File: src/rtl/multi_cycle_control_unit_if.sv
// Control/status bundle between the multi-cycle control unit (master) and the RV32I datapath (slave).
interface multi_cycle_control_unit_if;
  logic [6:0] opcode;
  logic       mem_ready;
  logic       bcond;
  logic       halt_req;

  logic       pc_write;
  logic [1:0] pc_source;
  logic       npc_write;
  logic       i_or_d;
  logic       mem_read;
  logic       mem_write;
  logic       ir_write;
  logic       alu_src_a;
  logic [1:0] alu_src_b;
  logic [1:0] alu_op;
  logic       reg_write;
  logic       mem_to_reg;
  logic       pc_to_reg;
  logic       instr_done;
  logic       is_halted;

  modport master (
    input  opcode, mem_ready, bcond, halt_req,
    output pc_write, pc_source, npc_write, i_or_d, mem_read, mem_write,
           ir_write, alu_src_a, alu_src_b, alu_op, reg_write, mem_to_reg,
           pc_to_reg, instr_done, is_halted
  );

  modport slave (
    output opcode, mem_ready, bcond, halt_req,
    input  pc_write, pc_source, npc_write, i_or_d, mem_read, mem_write,
           ir_write, alu_src_a, alu_src_b, alu_op, reg_write, mem_to_reg,
           pc_to_reg, instr_done, is_halted
  );
endinterface

File: src/rtl/multi_cycle_control_unit.sv
// IF/ID/EX/MEM/WB sequencer for the multi-cycle RV32I core with ready-handshake memory.
// Define ECALL_HALT_EN to let ECALL with halt_req park the core in HALT until reset.
module multi_cycle_control_unit (
  input  logic                              clk,
  input  logic                              reset_n,
  multi_cycle_control_unit_if.master        bus
);

  typedef enum logic [2:0] {
    S_IF   = 3'd0,
    S_ID   = 3'd1,
    S_EX   = 3'd2,
    S_MEM  = 3'd3,
    S_WB   = 3'd4,
    S_HALT = 3'd5
  } state_e;

  localparam logic [6:0] OP_LOAD    = 7'b0000011;
  localparam logic [6:0] OP_ARITH_I = 7'b0010011;
  localparam logic [6:0] OP_STORE   = 7'b0100011;
  localparam logic [6:0] OP_ARITH   = 7'b0110011;
  localparam logic [6:0] OP_BRANCH  = 7'b1100011;
  localparam logic [6:0] OP_JALR    = 7'b1100111;
  localparam logic [6:0] OP_JAL     = 7'b1101111;
  localparam logic [6:0] OP_ECALL   = 7'b1110011;

  state_e     state_q, state_d;
  logic       run_q, run_d;

  logic       npc_write_q, npc_write_d;
  logic       i_or_d_q, i_or_d_d;
  logic       mem_read_q, mem_read_d;
  logic       mem_write_q, mem_write_d;
  logic       alu_src_a_q, alu_src_a_d;
  logic [1:0] alu_src_b_q, alu_src_b_d;
  logic [1:0] alu_op_q, alu_op_d;
  logic       reg_write_q, reg_write_d;
  logic       mem_to_reg_q, mem_to_reg_d;
  logic       pc_to_reg_q, pc_to_reg_d;

  logic       ir_write;
  logic       pc_write;
  logic [1:0] pc_source;
  logic       instr_done;

  logic       op_load, op_store, op_alu, op_known;
  logic       halt_take;

  assign op_load  = (bus.opcode == OP_LOAD);
  assign op_store = (bus.opcode == OP_STORE);
  assign op_alu   = (bus.opcode == OP_ARITH) || (bus.opcode == OP_ARITH_I);
  assign op_known = op_load || op_store || op_alu ||
                    (bus.opcode == OP_BRANCH) || (bus.opcode == OP_JAL) ||
                    (bus.opcode == OP_JALR);

`ifdef ECALL_HALT_EN
  assign halt_take     = (bus.opcode == OP_ECALL) && bus.halt_req;
  assign bus.is_halted = (state_q == S_HALT);
`else
  logic halt_req_unused;
  assign halt_req_unused = bus.halt_req;
  assign halt_take       = 1'b0;
  assign bus.is_halted   = 1'b0;
`endif

  // run_q holds the FSM idle for the partial cycle between reset release and the first edge.
  always_comb begin
    run_d   = 1'b1;
    state_d = state_q;
    if (run_q) begin
      unique case (state_q)
        S_IF:   if (bus.mem_ready) state_d = S_ID;
        S_ID: begin
          if (halt_take)     state_d = S_HALT;
          else if (op_known) state_d = S_EX;
          else               state_d = S_IF;
        end
        S_EX: begin
          if (op_load || op_store) state_d = S_MEM;
          else if (op_alu)         state_d = S_WB;
          else                     state_d = S_IF;
        end
        S_MEM:  if (bus.mem_ready) state_d = op_load ? S_WB : S_IF;
        S_WB:   state_d = S_IF;
        S_HALT: state_d = S_HALT;
        default: state_d = S_IF;
      endcase
    end
  end

  // Opcode-only outputs are registered from the next state; IR is stable from ID onward.
  always_comb begin
    npc_write_d  = 1'b0;
    i_or_d_d     = 1'b0;
    mem_read_d   = 1'b0;
    mem_write_d  = 1'b0;
    alu_src_a_d  = 1'b0;
    alu_src_b_d  = 2'd0;
    alu_op_d     = 2'd0;
    reg_write_d  = 1'b0;
    mem_to_reg_d = 1'b0;
    pc_to_reg_d  = 1'b0;
    unique case (state_d)
      S_IF: mem_read_d = 1'b1;
      S_ID: begin
        npc_write_d = 1'b1;
        alu_src_b_d = 2'd1;
      end
      S_EX: begin
        unique case (bus.opcode)
          OP_ARITH: begin
            alu_src_a_d = 1'b1;
            alu_op_d    = 2'd2;
          end
          OP_ARITH_I: begin
            alu_src_a_d = 1'b1;
            alu_src_b_d = 2'd2;
            alu_op_d    = 2'd2;
          end
          OP_LOAD, OP_STORE: begin
            alu_src_a_d = 1'b1;
            alu_src_b_d = 2'd2;
          end
          OP_BRANCH: begin
            alu_src_a_d = 1'b1;
            alu_op_d    = 2'd1;
          end
          OP_JAL: begin
            reg_write_d = 1'b1;
            pc_to_reg_d = 1'b1;
          end
          OP_JALR: begin
            alu_src_a_d = 1'b1;
            alu_src_b_d = 2'd2;
            reg_write_d = 1'b1;
            pc_to_reg_d = 1'b1;
          end
          default: ;
        endcase
      end
      S_MEM: begin
        i_or_d_d    = 1'b1;
        mem_read_d  = op_load;
        mem_write_d = op_store;
      end
      S_WB: begin
        reg_write_d  = 1'b1;
        mem_to_reg_d = op_load;
      end
      default: ;
    endcase
  end

  // Outputs that react to mem_ready, bcond or the freshly decoded opcode in the same cycle.
  always_comb begin
    ir_write   = 1'b0;
    pc_write   = 1'b0;
    pc_source  = 2'd0;
    instr_done = 1'b0;
    unique case (state_q)
      S_IF: ir_write = run_q && bus.mem_ready;
      S_ID: begin
        if (!halt_take && !op_known) begin
          pc_write   = 1'b1;
          instr_done = 1'b1;
        end
      end
      S_EX: begin
        unique case (bus.opcode)
          OP_BRANCH: begin
            pc_write   = 1'b1;
            pc_source  = bus.bcond ? 2'd2 : 2'd1;
            instr_done = 1'b1;
          end
          OP_JAL: begin
            pc_write   = 1'b1;
            pc_source  = 2'd2;
            instr_done = 1'b1;
          end
          OP_JALR: begin
            pc_write   = 1'b1;
            instr_done = 1'b1;
          end
          default: ;
        endcase
      end
      S_MEM: begin
        if (bus.mem_ready && op_store) begin
          pc_write   = 1'b1;
          pc_source  = 2'd1;
          instr_done = 1'b1;
        end
      end
      S_WB: begin
        pc_write   = 1'b1;
        pc_source  = 2'd1;
        instr_done = 1'b1;
      end
      default: ;
    endcase
  end

  always_ff @(posedge clk or negedge reset_n) begin
    if (!reset_n) begin
      state_q      <= S_IF;
      run_q        <= 1'b0;
      npc_write_q  <= 1'b0;
      i_or_d_q     <= 1'b0;
      mem_read_q   <= 1'b0;
      mem_write_q  <= 1'b0;
      alu_src_a_q  <= 1'b0;
      alu_src_b_q  <= '0;
      alu_op_q     <= '0;
      reg_write_q  <= 1'b0;
      mem_to_reg_q <= 1'b0;
      pc_to_reg_q  <= 1'b0;
    end else begin
      state_q      <= state_d;
      run_q        <= run_d;
      npc_write_q  <= npc_write_d;
      i_or_d_q     <= i_or_d_d;
      mem_read_q   <= mem_read_d;
      mem_write_q  <= mem_write_d;
      alu_src_a_q  <= alu_src_a_d;
      alu_src_b_q  <= alu_src_b_d;
      alu_op_q     <= alu_op_d;
      reg_write_q  <= reg_write_d;
      mem_to_reg_q <= mem_to_reg_d;
      pc_to_reg_q  <= pc_to_reg_d;
    end
  end

  assign bus.pc_write   = pc_write;
  assign bus.pc_source  = pc_source;
  assign bus.ir_write   = ir_write;
  assign bus.instr_done = instr_done;
  assign bus.npc_write  = npc_write_q;
  assign bus.i_or_d     = i_or_d_q;
  assign bus.mem_read   = mem_read_q;
  assign bus.mem_write  = mem_write_q;
  assign bus.alu_src_a  = alu_src_a_q;
  assign bus.alu_src_b  = alu_src_b_q;
  assign bus.alu_op     = alu_op_q;
  assign bus.reg_write  = reg_write_q;
  assign bus.mem_to_reg = mem_to_reg_q;
  assign bus.pc_to_reg  = pc_to_reg_q;

endmodule

File: src/flat_wrapper.sv
// flat-port wrapper written by rule: the top's interface ports become plain ports
module multi_cycle_control_unit_flat 
  (clk, reset_n, bus_opcode, bus_mem_ready, bus_bcond, bus_halt_req, bus_pc_write, bus_pc_source, bus_npc_write, bus_i_or_d, bus_mem_read, bus_mem_write, bus_ir_write, bus_alu_src_a, bus_alu_src_b, bus_alu_op, bus_reg_write, bus_mem_to_reg, bus_pc_to_reg, bus_instr_done, bus_is_halted);
  multi_cycle_control_unit_if bus_i ();
  input  logic clk;
  input  logic reset_n;
  input wire logic [$bits(bus_i.opcode)-1:0] bus_opcode;
  input wire logic [$bits(bus_i.mem_ready)-1:0] bus_mem_ready;
  input wire logic [$bits(bus_i.bcond)-1:0] bus_bcond;
  input wire logic [$bits(bus_i.halt_req)-1:0] bus_halt_req;
  output wire logic [$bits(bus_i.pc_write)-1:0] bus_pc_write;
  output wire logic [$bits(bus_i.pc_source)-1:0] bus_pc_source;
  output wire logic [$bits(bus_i.npc_write)-1:0] bus_npc_write;
  output wire logic [$bits(bus_i.i_or_d)-1:0] bus_i_or_d;
  output wire logic [$bits(bus_i.mem_read)-1:0] bus_mem_read;
  output wire logic [$bits(bus_i.mem_write)-1:0] bus_mem_write;
  output wire logic [$bits(bus_i.ir_write)-1:0] bus_ir_write;
  output wire logic [$bits(bus_i.alu_src_a)-1:0] bus_alu_src_a;
  output wire logic [$bits(bus_i.alu_src_b)-1:0] bus_alu_src_b;
  output wire logic [$bits(bus_i.alu_op)-1:0] bus_alu_op;
  output wire logic [$bits(bus_i.reg_write)-1:0] bus_reg_write;
  output wire logic [$bits(bus_i.mem_to_reg)-1:0] bus_mem_to_reg;
  output wire logic [$bits(bus_i.pc_to_reg)-1:0] bus_pc_to_reg;
  output wire logic [$bits(bus_i.instr_done)-1:0] bus_instr_done;
  output wire logic [$bits(bus_i.is_halted)-1:0] bus_is_halted;
  assign bus_i.opcode = bus_opcode;
  assign bus_i.mem_ready = bus_mem_ready;
  assign bus_i.bcond = bus_bcond;
  assign bus_i.halt_req = bus_halt_req;
  assign bus_pc_write = bus_i.pc_write;
  assign bus_pc_source = bus_i.pc_source;
  assign bus_npc_write = bus_i.npc_write;
  assign bus_i_or_d = bus_i.i_or_d;
  assign bus_mem_read = bus_i.mem_read;
  assign bus_mem_write = bus_i.mem_write;
  assign bus_ir_write = bus_i.ir_write;
  assign bus_alu_src_a = bus_i.alu_src_a;
  assign bus_alu_src_b = bus_i.alu_src_b;
  assign bus_alu_op = bus_i.alu_op;
  assign bus_reg_write = bus_i.reg_write;
  assign bus_mem_to_reg = bus_i.mem_to_reg;
  assign bus_pc_to_reg = bus_i.pc_to_reg;
  assign bus_instr_done = bus_i.instr_done;
  assign bus_is_halted = bus_i.is_halted;
  multi_cycle_control_unit u_core (.clk(clk), .reset_n(reset_n), .bus(bus_i));
endmodule
File: config.mk
export PLATFORM = asap7
export DESIGN_NAME = multi_cycle_control_unit_flat
export DESIGN_NICKNAME = d
export VERILOG_FILES = /design/src/rtl/multi_cycle_control_unit_if.sv /design/src/rtl/multi_cycle_control_unit.sv /design/src/flat_wrapper.sv
export SDC_FILE = /design/constraint.sdc
export NUM_CORES = 1
export LEC_CHECK = 0
export BUFFER_PORTS_ARGS = -buffer_cell BUFx2_ASAP7_75t_R
export CORE_ASPECT_RATIO = 0.6
export CORE_UTILIZATION = 40
export CORNER = BC
export DETAILED_ROUTE_END_ITERATION = 12
export PLACE_DENSITY = 0.62
export SETUP_SLACK_MARGIN = 10.0
export SYNTH_ARGS = -nofsm -noshare
export SYNTH_HDL_FRONTEND = slang
export SYNTH_SLANG_ARGS = --single-unit
File: constraint.sdc
# times in ps, capacitances in fF
create_clock -name clk -period 335 [get_ports clk]
set_input_delay 50.25 -clock clk [delete_from_list [all_inputs] [get_ports clk]]
set_output_delay 50.25 -clock clk [all_outputs]
set_load 2 [all_outputs]
==> impl_metrics.tcl, run 1 <==
set metrics [dict create \
    fillers 196 \
    synthTopCellsByArea "DFFASRHQNx1 43%, AND2x2 8.0%, INVx1 7.0%" \
    peakVddDrop_uv 1730 \
    dieArea_um2 60.3 \
    power.share.sequential 0.405 \
    critical_path.cell_chain "INVx1, AND2x2, AND3x1, AO33x2, OR3x1, BUFx2" \
    htree_levels 1 \
    cts_buffers 3 \
    synth_largest_area_cell "DFFASRHQNx1" \
    cp_top_family "flip-flops" \
    clock_skew_ps 2.07 \
    cts_root_buf "BUFx2" \
    setup_viol 0 \
    grtUsagem2 0.133 \
    dr.pass1.iters 2 \
    start_kind "flop" \
    leakagePower_nw 7.92 \
    grt_util_m4 0.0251 \
    regMostFlops "u_core.state_q" \
    n_antenna_cell 0 \
    grt.total_usage 0.0575 \
    grt_max_degree 16 \
    routedWlPerCell_um 1.52 \
    ys_warn_count 1 \
    dieWidth_um 9.38 \
    hold_viol 0 \
    rsz0062_at_grt "false" \
    nets 157 \
    die_h_um 6.43 \
    avgSynthCellArea_um2 0.126 \
    netlist_area_um2 13.1 \
    worstPathRequired_ps 285 \
    area_growth_pct 25.4 \
    post-synth-top-area-fraction 0.435 \
    slowest_stage "DFFASRHQNx1" \
    tns_ps 0 \
    timing.final.crit_share 0.807 \
    grt-busiest-layer "M2" \
    drv_cap 0 \
    fmax_mhz 3700 \
    slew_violations 0 \
    synth_cell_type_count 27 \
    grt_pass1_wl_um 447 \
    status "completed" \
    grtUsagem3 0.103 \
    cts_buffer_depth 2 \
    holdWs_ps 20.8 \
    drtAntennaViolNets 0 \
    port_buffers 27 \
    drc_errors 0 \
    switching_share 0.364 \
    clock_latency_ps 31 \
    largest_reg_flops 3 \
    path_buf_inv 2 \
    pwr-share-comb 0.281 \
    fin_crit_ps 270 \
    tightest_slew_ps 57.0 \
    power.density_mw_per_mm2 7160 \
    postCtsSetupRepairBufs 0 \
    worst_slew_margin_rel 0.822 \
    switchingPower_mw 0.0428 \
    rows 16 \
    dp_hpwl_um 209 \
    ctsHoldBuffers 0 \
    core_um2 31.7 \
    ys_seq_elements 15 \
    drive_gt1_frac 0.354 \
    dr_total_vias 1068 \
    syn-instance-count 104 \
    critPathKind "flop to primary output" \
    cts_resized 0 \
    hp-class "primary input to async pin" \
    internal_power_mw 0.0747 \
    viasPerCell 6.07 \
    first_iter_violations 35 \
    yosysSeqAreaShare 0.435 \
    cts_tree "built" \
    pwr-share-clk 0.314 \
    grt_overflow 0 \
    grt_pass1_vias 963 \
    num_io_pins 30 \
    arrival_ps 220 \
    end_kind "primary output" \
    slowest_delay_ps 64 \
    start_util 0.412 \
    gp_congestion 0.483 \
    clkSinkCount 15 \
    drt-total-wl_um 267 \
    critPathMaxFanout 10 \
    clk_pin_slew_ps 19 \
]
-- cells in the mapped netlist --
| master | count |
|---|---|
| AND2x2 | 12 |
| AND3x1 | 9 |
| AND4x1 | 6 |
| AND5x1 | 1 |
| AO21x1 | 4 |
| AO22x1 | 1 |
| AO22x2 | 1 |
| AO32x1 | 3 |
| AO33x2 | 1 |
| AOI21x1 | 2 |
| BUFx2 | 4 |
| BUFx3 | 1 |
| BUFx6f | 1 |
| DFFASRHQNx1 | 15 |
| INVx1 | 21 |
| INVx2 | 2 |
| NAND2x1 | 3 |
| NOR2x1 | 2 |
| NOR3x1 | 1 |
| OA211x2 | 2 |
| OA21x2 | 1 |
| OR2x2 | 1 |
| OR3x1 | 3 |
| OR4x1 | 3 |
| OR5x1 | 2 |
| TIEHIx1 | 1 |
| TIELOx1 | 1 |
-- worst paths after layout --
path | from | endpoint | cells past startpoint | slack (ps)
min in group clk | bus_opcode[4] | u_core.bus.alu_op[1] | 2 | 33
setup reg to reg | u_core.state_q[0] | u_core.bus.mem_read | 5 | 114
setup / recovery | u_core.state_q[0] | bus_instr_done | 6 | 65
max in group asynchronous | reset_n | u_core.bus.npc_write | 1 | 302
hold / removal | reset_n | u_core.state_q[1] | 1 | 21
hold reg to reg | u_core.run_q | u_core.state_q[0] | 2 | 64
-- layout by cell type, fill, tap and decap left out --
master        n
AOI21x1       2
AO21x1        4
AO32x1        3
TIEHIx1      16
NOR3x1        1
AND2x2       12
OR3x1         3
INVx1        21
AO22x1        1
NOR2x1        2
INVx2         2
AO33x2        1
AND4x1        6
TIELOx1       1
OR4x1         3
AND5x1        1
BUFx2        31
NAND2x1       3
AND3x1        9
OR2x2         1
OA21x2        1
OA211x2       2
OR5x1         2
AO22x2        1
DFFASRHQNx1  15
-- final cells by class --
cell class	count	area [um2]	area share
Inverter	23	1.04	0.0631
Tap cell	32	0.933	0.0569
Clock buffer	4	0.292	0.0178
Tie cell	17	0.744	0.0453
Multi-Input combinational cell	58	5.74	0.350
Sequential cell	15	5.69	0.347
Timing Repair Buffer	27	1.97	0.120
-- routing by layer --
metal | part of all wire | wire (um) | up-vias
M4 | 0.13 | 35 | 14
M3 | 0.42 | 113 | 75
M2 | 0.40 | 108 | 568
M6 | 0 | 0 | 0
M5 | 0.034 | 9 | 0
M1 | - | - | 411
M7 | 0 | 0 | -
-- power by group through the flow --
stage	combinational (mW)	sequential, mW	clock (mW)
4_1_cts	0.0332	0.0475	0.0373
5_1_grt	0.0348	0.0477	0.0397
6_report	0.0331	0.0475	0.0369
3_5_place_dp	0.0331	0.0488	0
3_3_place_gp	0.0328	0.0487	0
2_1_floorplan	0.0252	0.0471	0
-- logic make-up (layout without fill, tap and decap cells) --
family | count (synthesis) | in the layout | synth area share
AND/OR/NAND/NOR | 43 | 43 | 0.310
AO/OA/AOI/OAI | 15 | 15 | 0.129
other | 2 | 17 | 0.00669
buffers and inverters | 29 | 54 | 0.119
flip-flops | 15 | 15 | 0.435
-- through the flow --
step | total power, mW | cell area (um2) | cells | utilization | worst slack [ps]
4_1_cts | 0.118 | 16.4 | 176 | 0.517 | 65.1
2_1_floorplan | 0.0723 | 13.7 | 119 | - | 113
6_report | 0.117 | 16.4 | 176 | 0.517 | 64.7
5_1_grt | 0.122 | 16.4 | 176 | 0.517 | 56.3
3_5_place_dp | 0.0819 | 16.1 | 172 | 0.508 | 95.4
3_3_place_gp | 0.0815 | 16.1 | 172 | 0.508 | 96.6
(Power assumes the default switching activity.)
==> run 2, diff against run 1 <==
Clock period 335 ps to 270 ps, I/O delays scaled along.
==> run 2 against run 1 <==
Combinational power is 33% higher. Setup slack worse by 37 ps. Core utilization up 0.78 points. Critical path depth decreased by 1. First-iteration DRC count up 40%. Worst hold slack worse by 9.8 ps. Largest cell class unchanged. Global-route usage about the same. Count of clock-buffer cells in the layout is the same. Critical endpoint unchanged. Largest power group is now clock. Flip-flop and latch count stayed put. Cell count grew 0.57%.
==> impl_metrics.tcl, run 2 (same netlist as run 1, synthesis figures left out) <==
set metrics [dict create \
    status "completed" \
    core_um2 31.7 \
    dr_total_vias 1062 \
    dp_hpwl_um 210 \
    worstSetupStartpoint "u_core.state_q[1]" \
    drt-total-wl_um 270 \
    final_common_cell "BUFx2" \
    regMostFlops "u_core.state_q" \
    pwr-share-clk 0.399 \
    dr.pass1.iters 3 \
    htree_levels 1 \
    worst_slew_margin_rel 0.845 \
    drv_cap 0 \
    grt_max_degree 16 \
    postCtsSetupRepairBufs 0 \
    most-common-layout-cells "30 x BUFx2, 21 x INVx1, 16 x TIEHIx1, 15 x DFFASRHQNx1, 12 x AND2x2" \
    worstPathRequired_ps 230 \
    area_growth_pct 27.3 \
    power.density_mw_per_mm2 10100 \
    rr_worst_depth 6 \
    start_util 0.412 \
    first_iter_violations 49 \
    internal_power_mw 0.114 \
    tightest_slew_ps 49.5 \
    cts_buffer_depth 2 \
    grt_pass1_wl_um 442 \
    clk_pin_slew_ps 21 \
    power.share.sequential 0.340 \
    leakagePower_nw 8.18 \
    grt_pass1_vias 1015 \
    switching_share 0.325 \
    hp-class "primary input to async pin" \
    grt.total_usage 0.0570 \
    dieWidth_um 9.38 \
    gp_congestion 0.482 \
    setup_viol 0 \
    clock_skew_ps 2.67 \
    tns_ps 0 \
    switchingPower_mw 0.0548 \
    nets 158 \
    clock_latency_ps 32 \
    port_buffers 27 \
    seqCellArea_um2 5.69 \
    critPathKind "flop to primary output" \
    die_h_um 6.43 \
    rows 16 \
    largest_reg_flops 3 \
    routedWlPerCell_um 1.53 \
    r2r_end "u_core.bus.reg_write" \
    hold_viol 0 \
    rsz0062_at_grt "false" \
    drive_gt1_frac 0.359 \
    multi_input_area_um2 5.74 \
    fillers 170 \
    arrival_ps 202 \
    grt_overflow 0 \
    cts_resized 0 \
    end_kind "primary output" \
    slew_violations 0 \
    fin_crit_ps 242 \
    dieArea_um2 60.3 \
    cts_tree "built" \
    start_kind "flop" \
    cts_buffers 3 \
    num_io_pins 30 \
    viasPerCell 6.00 \
    ctsHoldBuffers 0 \
    critPathMaxFanout 8 \
    clkSinkCount 15 \
    fmax_mhz 4130 \
    pwr-share-comb 0.261 \
    ff2ff_setup_slack_ps 54 \
    fin_util 0.525 \
    r2r-start "u_core.state_q[1]" \
    drc_errors 0 \
    n_antenna_cell 0 \
    timing.final.crit_share 0.897 \
    cts_root_buf "BUFx2" \
    peakVddDrop_uv 2280 \
    drtAntennaViolNets 0 \
]
[run 2: cell types whose count changed in the layout (fill, tap and decap cells not counted), sizes merged]
cell / previous run / this run
BUF: 31 / 32
[run 2: worst max-delay path by stage]
| stage | slack, ps | to |
|---|---|---|
| after global routing | 22 | bus_instr_done |
| after CTS | 28 | bus_instr_done |
| after detailed placement | 43 | u_core.bus.mem_read |
| final | 28 | bus_instr_done |
| after floorplan | 58 | bus_pc_write |
| after global placement | 44 | u_core.bus.mem_read |
[run 2: layout make-up]
class	instances	share of cell area
Tap cell	32	0.0560
Tie cell	17	0.0447
Timing Repair Buffer	28	0.123
Sequential cell	15	0.342
Inverter	23	0.0622
Multi-Input combinational cell	58	0.345
Clock buffer	4	0.0271
[run 2: through the flow]
stage	cells	area, um2	hold slack, ps	total power, mW	setup slack [ps]
floorplan	119	13.7	23.6	0.0896	57.7
global placement	173	16.2	45.5	0.102	43.7
detailed placement	173	16.2	46.3	0.103	43.1
CTS	177	16.7	11.2	0.169	27.9
global route	177	16.7	10.4	0.174	21.7
finish	177	16.7	10.9	0.168	27.8
[run 2: routing by layer]
layer	vias up	routed length [um]	GRT usage
M5	0	9	0.0212
M2	569	113	0.129
M7	-	0	0
M3	67	115	0.102
M4	13	32	0.0292
M6	0	0	0
M1	413	-	-
[run 2: power by group through the flow]
stage               Sequential [mW]  Clock (mW)  Combinational [mW]
finish                       0.0573      0.0673              0.0439
floorplan                    0.0584           0              0.0313
detailed placement           0.0589           0              0.0437
CTS                          0.0573      0.0682              0.0438
global route                 0.0573      0.0711              0.0460
global placement             0.0589           0              0.0434
[run 2: worst max-delay path: stages (launching register included)]
cell and delay, ps:
DFFASRHQNx1 61, INVx1 22, AND3x1 16, AO33x2 30, OR3x1 22, BUFx2 17
==> run 3, diff against run 2 <==
Settings changed: ABC_AREA set to 1, PLACE_DENSITY 0.62 to 0.6.
==> run 3 against run 2 <==
Setup slack worse by 7.0 ps. Sequential power up 14%. Critical endpoint is now bus_pc_source[0]. Combinational power increased by 63%. Largest power group is now combinational logic. Final area increased by 21%.
==> impl_metrics.tcl, run 3 <==
set metrics [dict create \
    final_common_cell "BUFx2" \
    slowest_delay_ps 53 \
    die_h_um 6.95 \
    worstSetupStartpoint "u_core.state_q[1]" \
    switchingPower_mw 0.0776 \
    leakagePower_nw 9.54 \
    r2r_end "u_core.bus.alu_src_b[1]" \
    critPathKind "flop to primary output" \
    n_antenna_cell 0 \
    timing.final.crit_share 0.923 \
    internal_power_mw 0.105 \
    fin_crit_ps 249 \
    fmax_mhz 4010 \
    dieWidth_um 10.3 \
    drc_errors 0 \
    p_total_mw 0.183 \
    pwr-share-clk 0.250 \
    status "completed" \
    r2r-start "u_core.state_q[1]" \
    ff2ff_setup_slack_ps 65 \
    gp_congestion 0.484 \
    worst_slew_margin_rel 0.848 \
    hold_viol 0 \
    synth_largest_area_cell "DFFASRHQNx1" \
    start_util 0.410 \
    rsz0062_at_grt "false" \
    dp_hpwl_um 236 \
    cts_tree "built" \
    drt-total-wl_um 265 \
    rows 18 \
    grt.total_usage 0.0500 \
    post-synth-top-area-fraction 0.348 \
    dr.pass1.iters 3 \
    slowest_stage "DFFASRHQNx1" \
    cts_buffers 3 \
    cts_root_buf "BUFx2" \
    synth_flop_cell "DFFASRHQNx1" \
    grt_max_degree 16 \
    yosys-top-cells-count "28 x INVx1, 20 x NOR2x1, 15 x DFFASRHQNx1" \
    switching_share 0.425 \
    peakVddDrop_uv 1860 \
    port_buffers 27 \
    end_kind "primary output" \
    netlist_area_um2 16.3 \
    drv_cap 0 \
    ys_seq_elements 15 \
    power.share.sequential 0.359 \
    start_kind "flop" \
    syn-instance-count 135 \
    cts_buffer_depth 2 \
    slew_violations 0 \
    grt_pass1_wl_um 452 \
    fin_util 0.504 \
    area_growth_pct 23.0 \
    first_iter_violations 3 \
    regMostFlops "u_core.state_q" \
    tns_ps 0 \
    yosysSeqAreaShare 0.348 \
    setup_viol 0 \
    tightest_slew_ps 48.7 \
    drive_gt1_frac 0.309 \
    num_io_pins 30 \
    synth_cell_type_count 22 \
    htree_levels 1 \
    most-common-layout-cells "31 x BUFx2, 28 x INVx1, 20 x NOR2x1, 16 x TIEHIx1, 15 x DFFASRHQNx1" \
    crit_path_end "bus_pc_source[0]" \
    critPathMaxFanout 4 \
    dieArea_um2 71.3 \
    rr_worst_depth 8 \
    grt_overflow 0 \
    clock_latency_ps 32 \
    synthTopCellsByArea "DFFASRHQNx1 35%, NOR2x1 11%, INVx1 7.5%" \
    critical_path.cell_chain "INVx2, AND3x1, INVx1, OR4x1, NAND2x1, BUFx2" \
    ys_warn_count 1 \
    routedWlPerCell_um 1.24 \
    clkSinkCount 15 \
    grt_pass1_vias 1061 \
    clk_pin_slew_ps 20 \
    avgSynthCellArea_um2 0.121 \
    cts_resized 0 \
    viasPerCell 5.14 \
    core_um2 39.9 \
    arrival_ps 209 \
    drtAntennaViolNets 0 \
    largest_reg_flops 3 \
    post_dp_cell_area_um2 19.7 \
    hp-class "primary input to async pin" \
    power.density_mw_per_mm2 9080 \
    design_area_um2 20.1 \
    pwr-share-comb 0.391 \
    async_flop_share 1.00 \
    dr_total_vias 1100 \
    worstPathRequired_ps 230 \
    yosysMostFrequentCell "INVx1" \
    clock_skew_ps 3.07 \
    nets 191 \
]
[run 3: cell types whose count changed after synthesis, sizes merged, moves of 6 or more]
cell / before / now
OAI21: 0 / 9
NAND2: 3 / 16
NAND3: 0 / 6
INV: 23 / 34
AND3: 9 / 3
AOI21: 2 / 8
AND4: 6 / 0
NOR2: 2 / 22
[run 3: worst min path at each step]
stage,endpoint,start,depth (start not counted)
after floorplan,u_core.bus.alu_op[0],reset_n,0
after global placement,u_core.run_q,reset_n,1
after detailed placement,u_core.run_q,reset_n,1
after CTS,u_core.run_q,reset_n,1
after global routing,u_core.run_q,reset_n,1
final,u_core.state_q[0],reset_n,1
[run 3: final cells by class]
cell class	count	area, um2
Multi-Input combinational cell	80	8.66
Sequential cell	15	5.69
Tie cell	17	0.744
Clock buffer	4	0.292
Inverter	34	1.62
Timing Repair Buffer	28	2.06
Tap cell	36	1.05
Fill cell	235	19.8
[run 3: kinds of logic (layout without fill, tap and decap cells)]
| family | count (synthesis) | after routing | synth area share |
|---|---|---|---|
| buffers and inverters | 38 | 66 | 0.117 |
| AO/OA/AOI/OAI | 20 | 20 | 0.142 |
| other | 2 | 17 | 0.00535 |
| flip-flops | 15 | 15 | 0.348 |
| AND/OR/NAND/NOR | 60 | 60 | 0.388 |
[run 3: what timing repair did]
item	CTS	global route
hold buffers	0	0
endpoints found under the hold margin	0	0
setup buffers	0	1
setup endpoints to repair	0	2
[run 3: power by group through the flow]
stage                     clock network (mW)  registers [mW]  logic, mW
after detailed placement                   0          0.0672     0.0709
final                                 0.0457          0.0656     0.0714
after global routing                  0.0480          0.0660     0.0751
after global placement                     0          0.0672     0.0704
after floorplan                            0          0.0660     0.0565
after CTS                             0.0457          0.0657     0.0710
[run 3: through the flow]
step                      cells  hold WS, ps  setup slack (ps)
after floorplan             150         23.6              60.6
after global placement      209         44.8              56.1
after detailed placement    209         45.2              54.6
after CTS                   213         10.9              16.4
after global routing        214         10.0              13.3
final                       214         10.0              20.8
[run 3: critical path, delay by kind of cell, from the launching register on]
family        cells  cell delay (ps)
simple gates      3               72
buf+inv           3               49
flops             1               53
[run 3: metal layers]
metal / track usage / wire length (um) / vias to the layer above
M7: 0 / 0 / -
M6: 0 / 0 / 0
M5: 0.0240 / 14 / 0
M4: 0.0212 / 28 / 16
M3: 0.0822 / 106 / 56
M2: 0.122 / 115 / 559
M1: - / - / 469
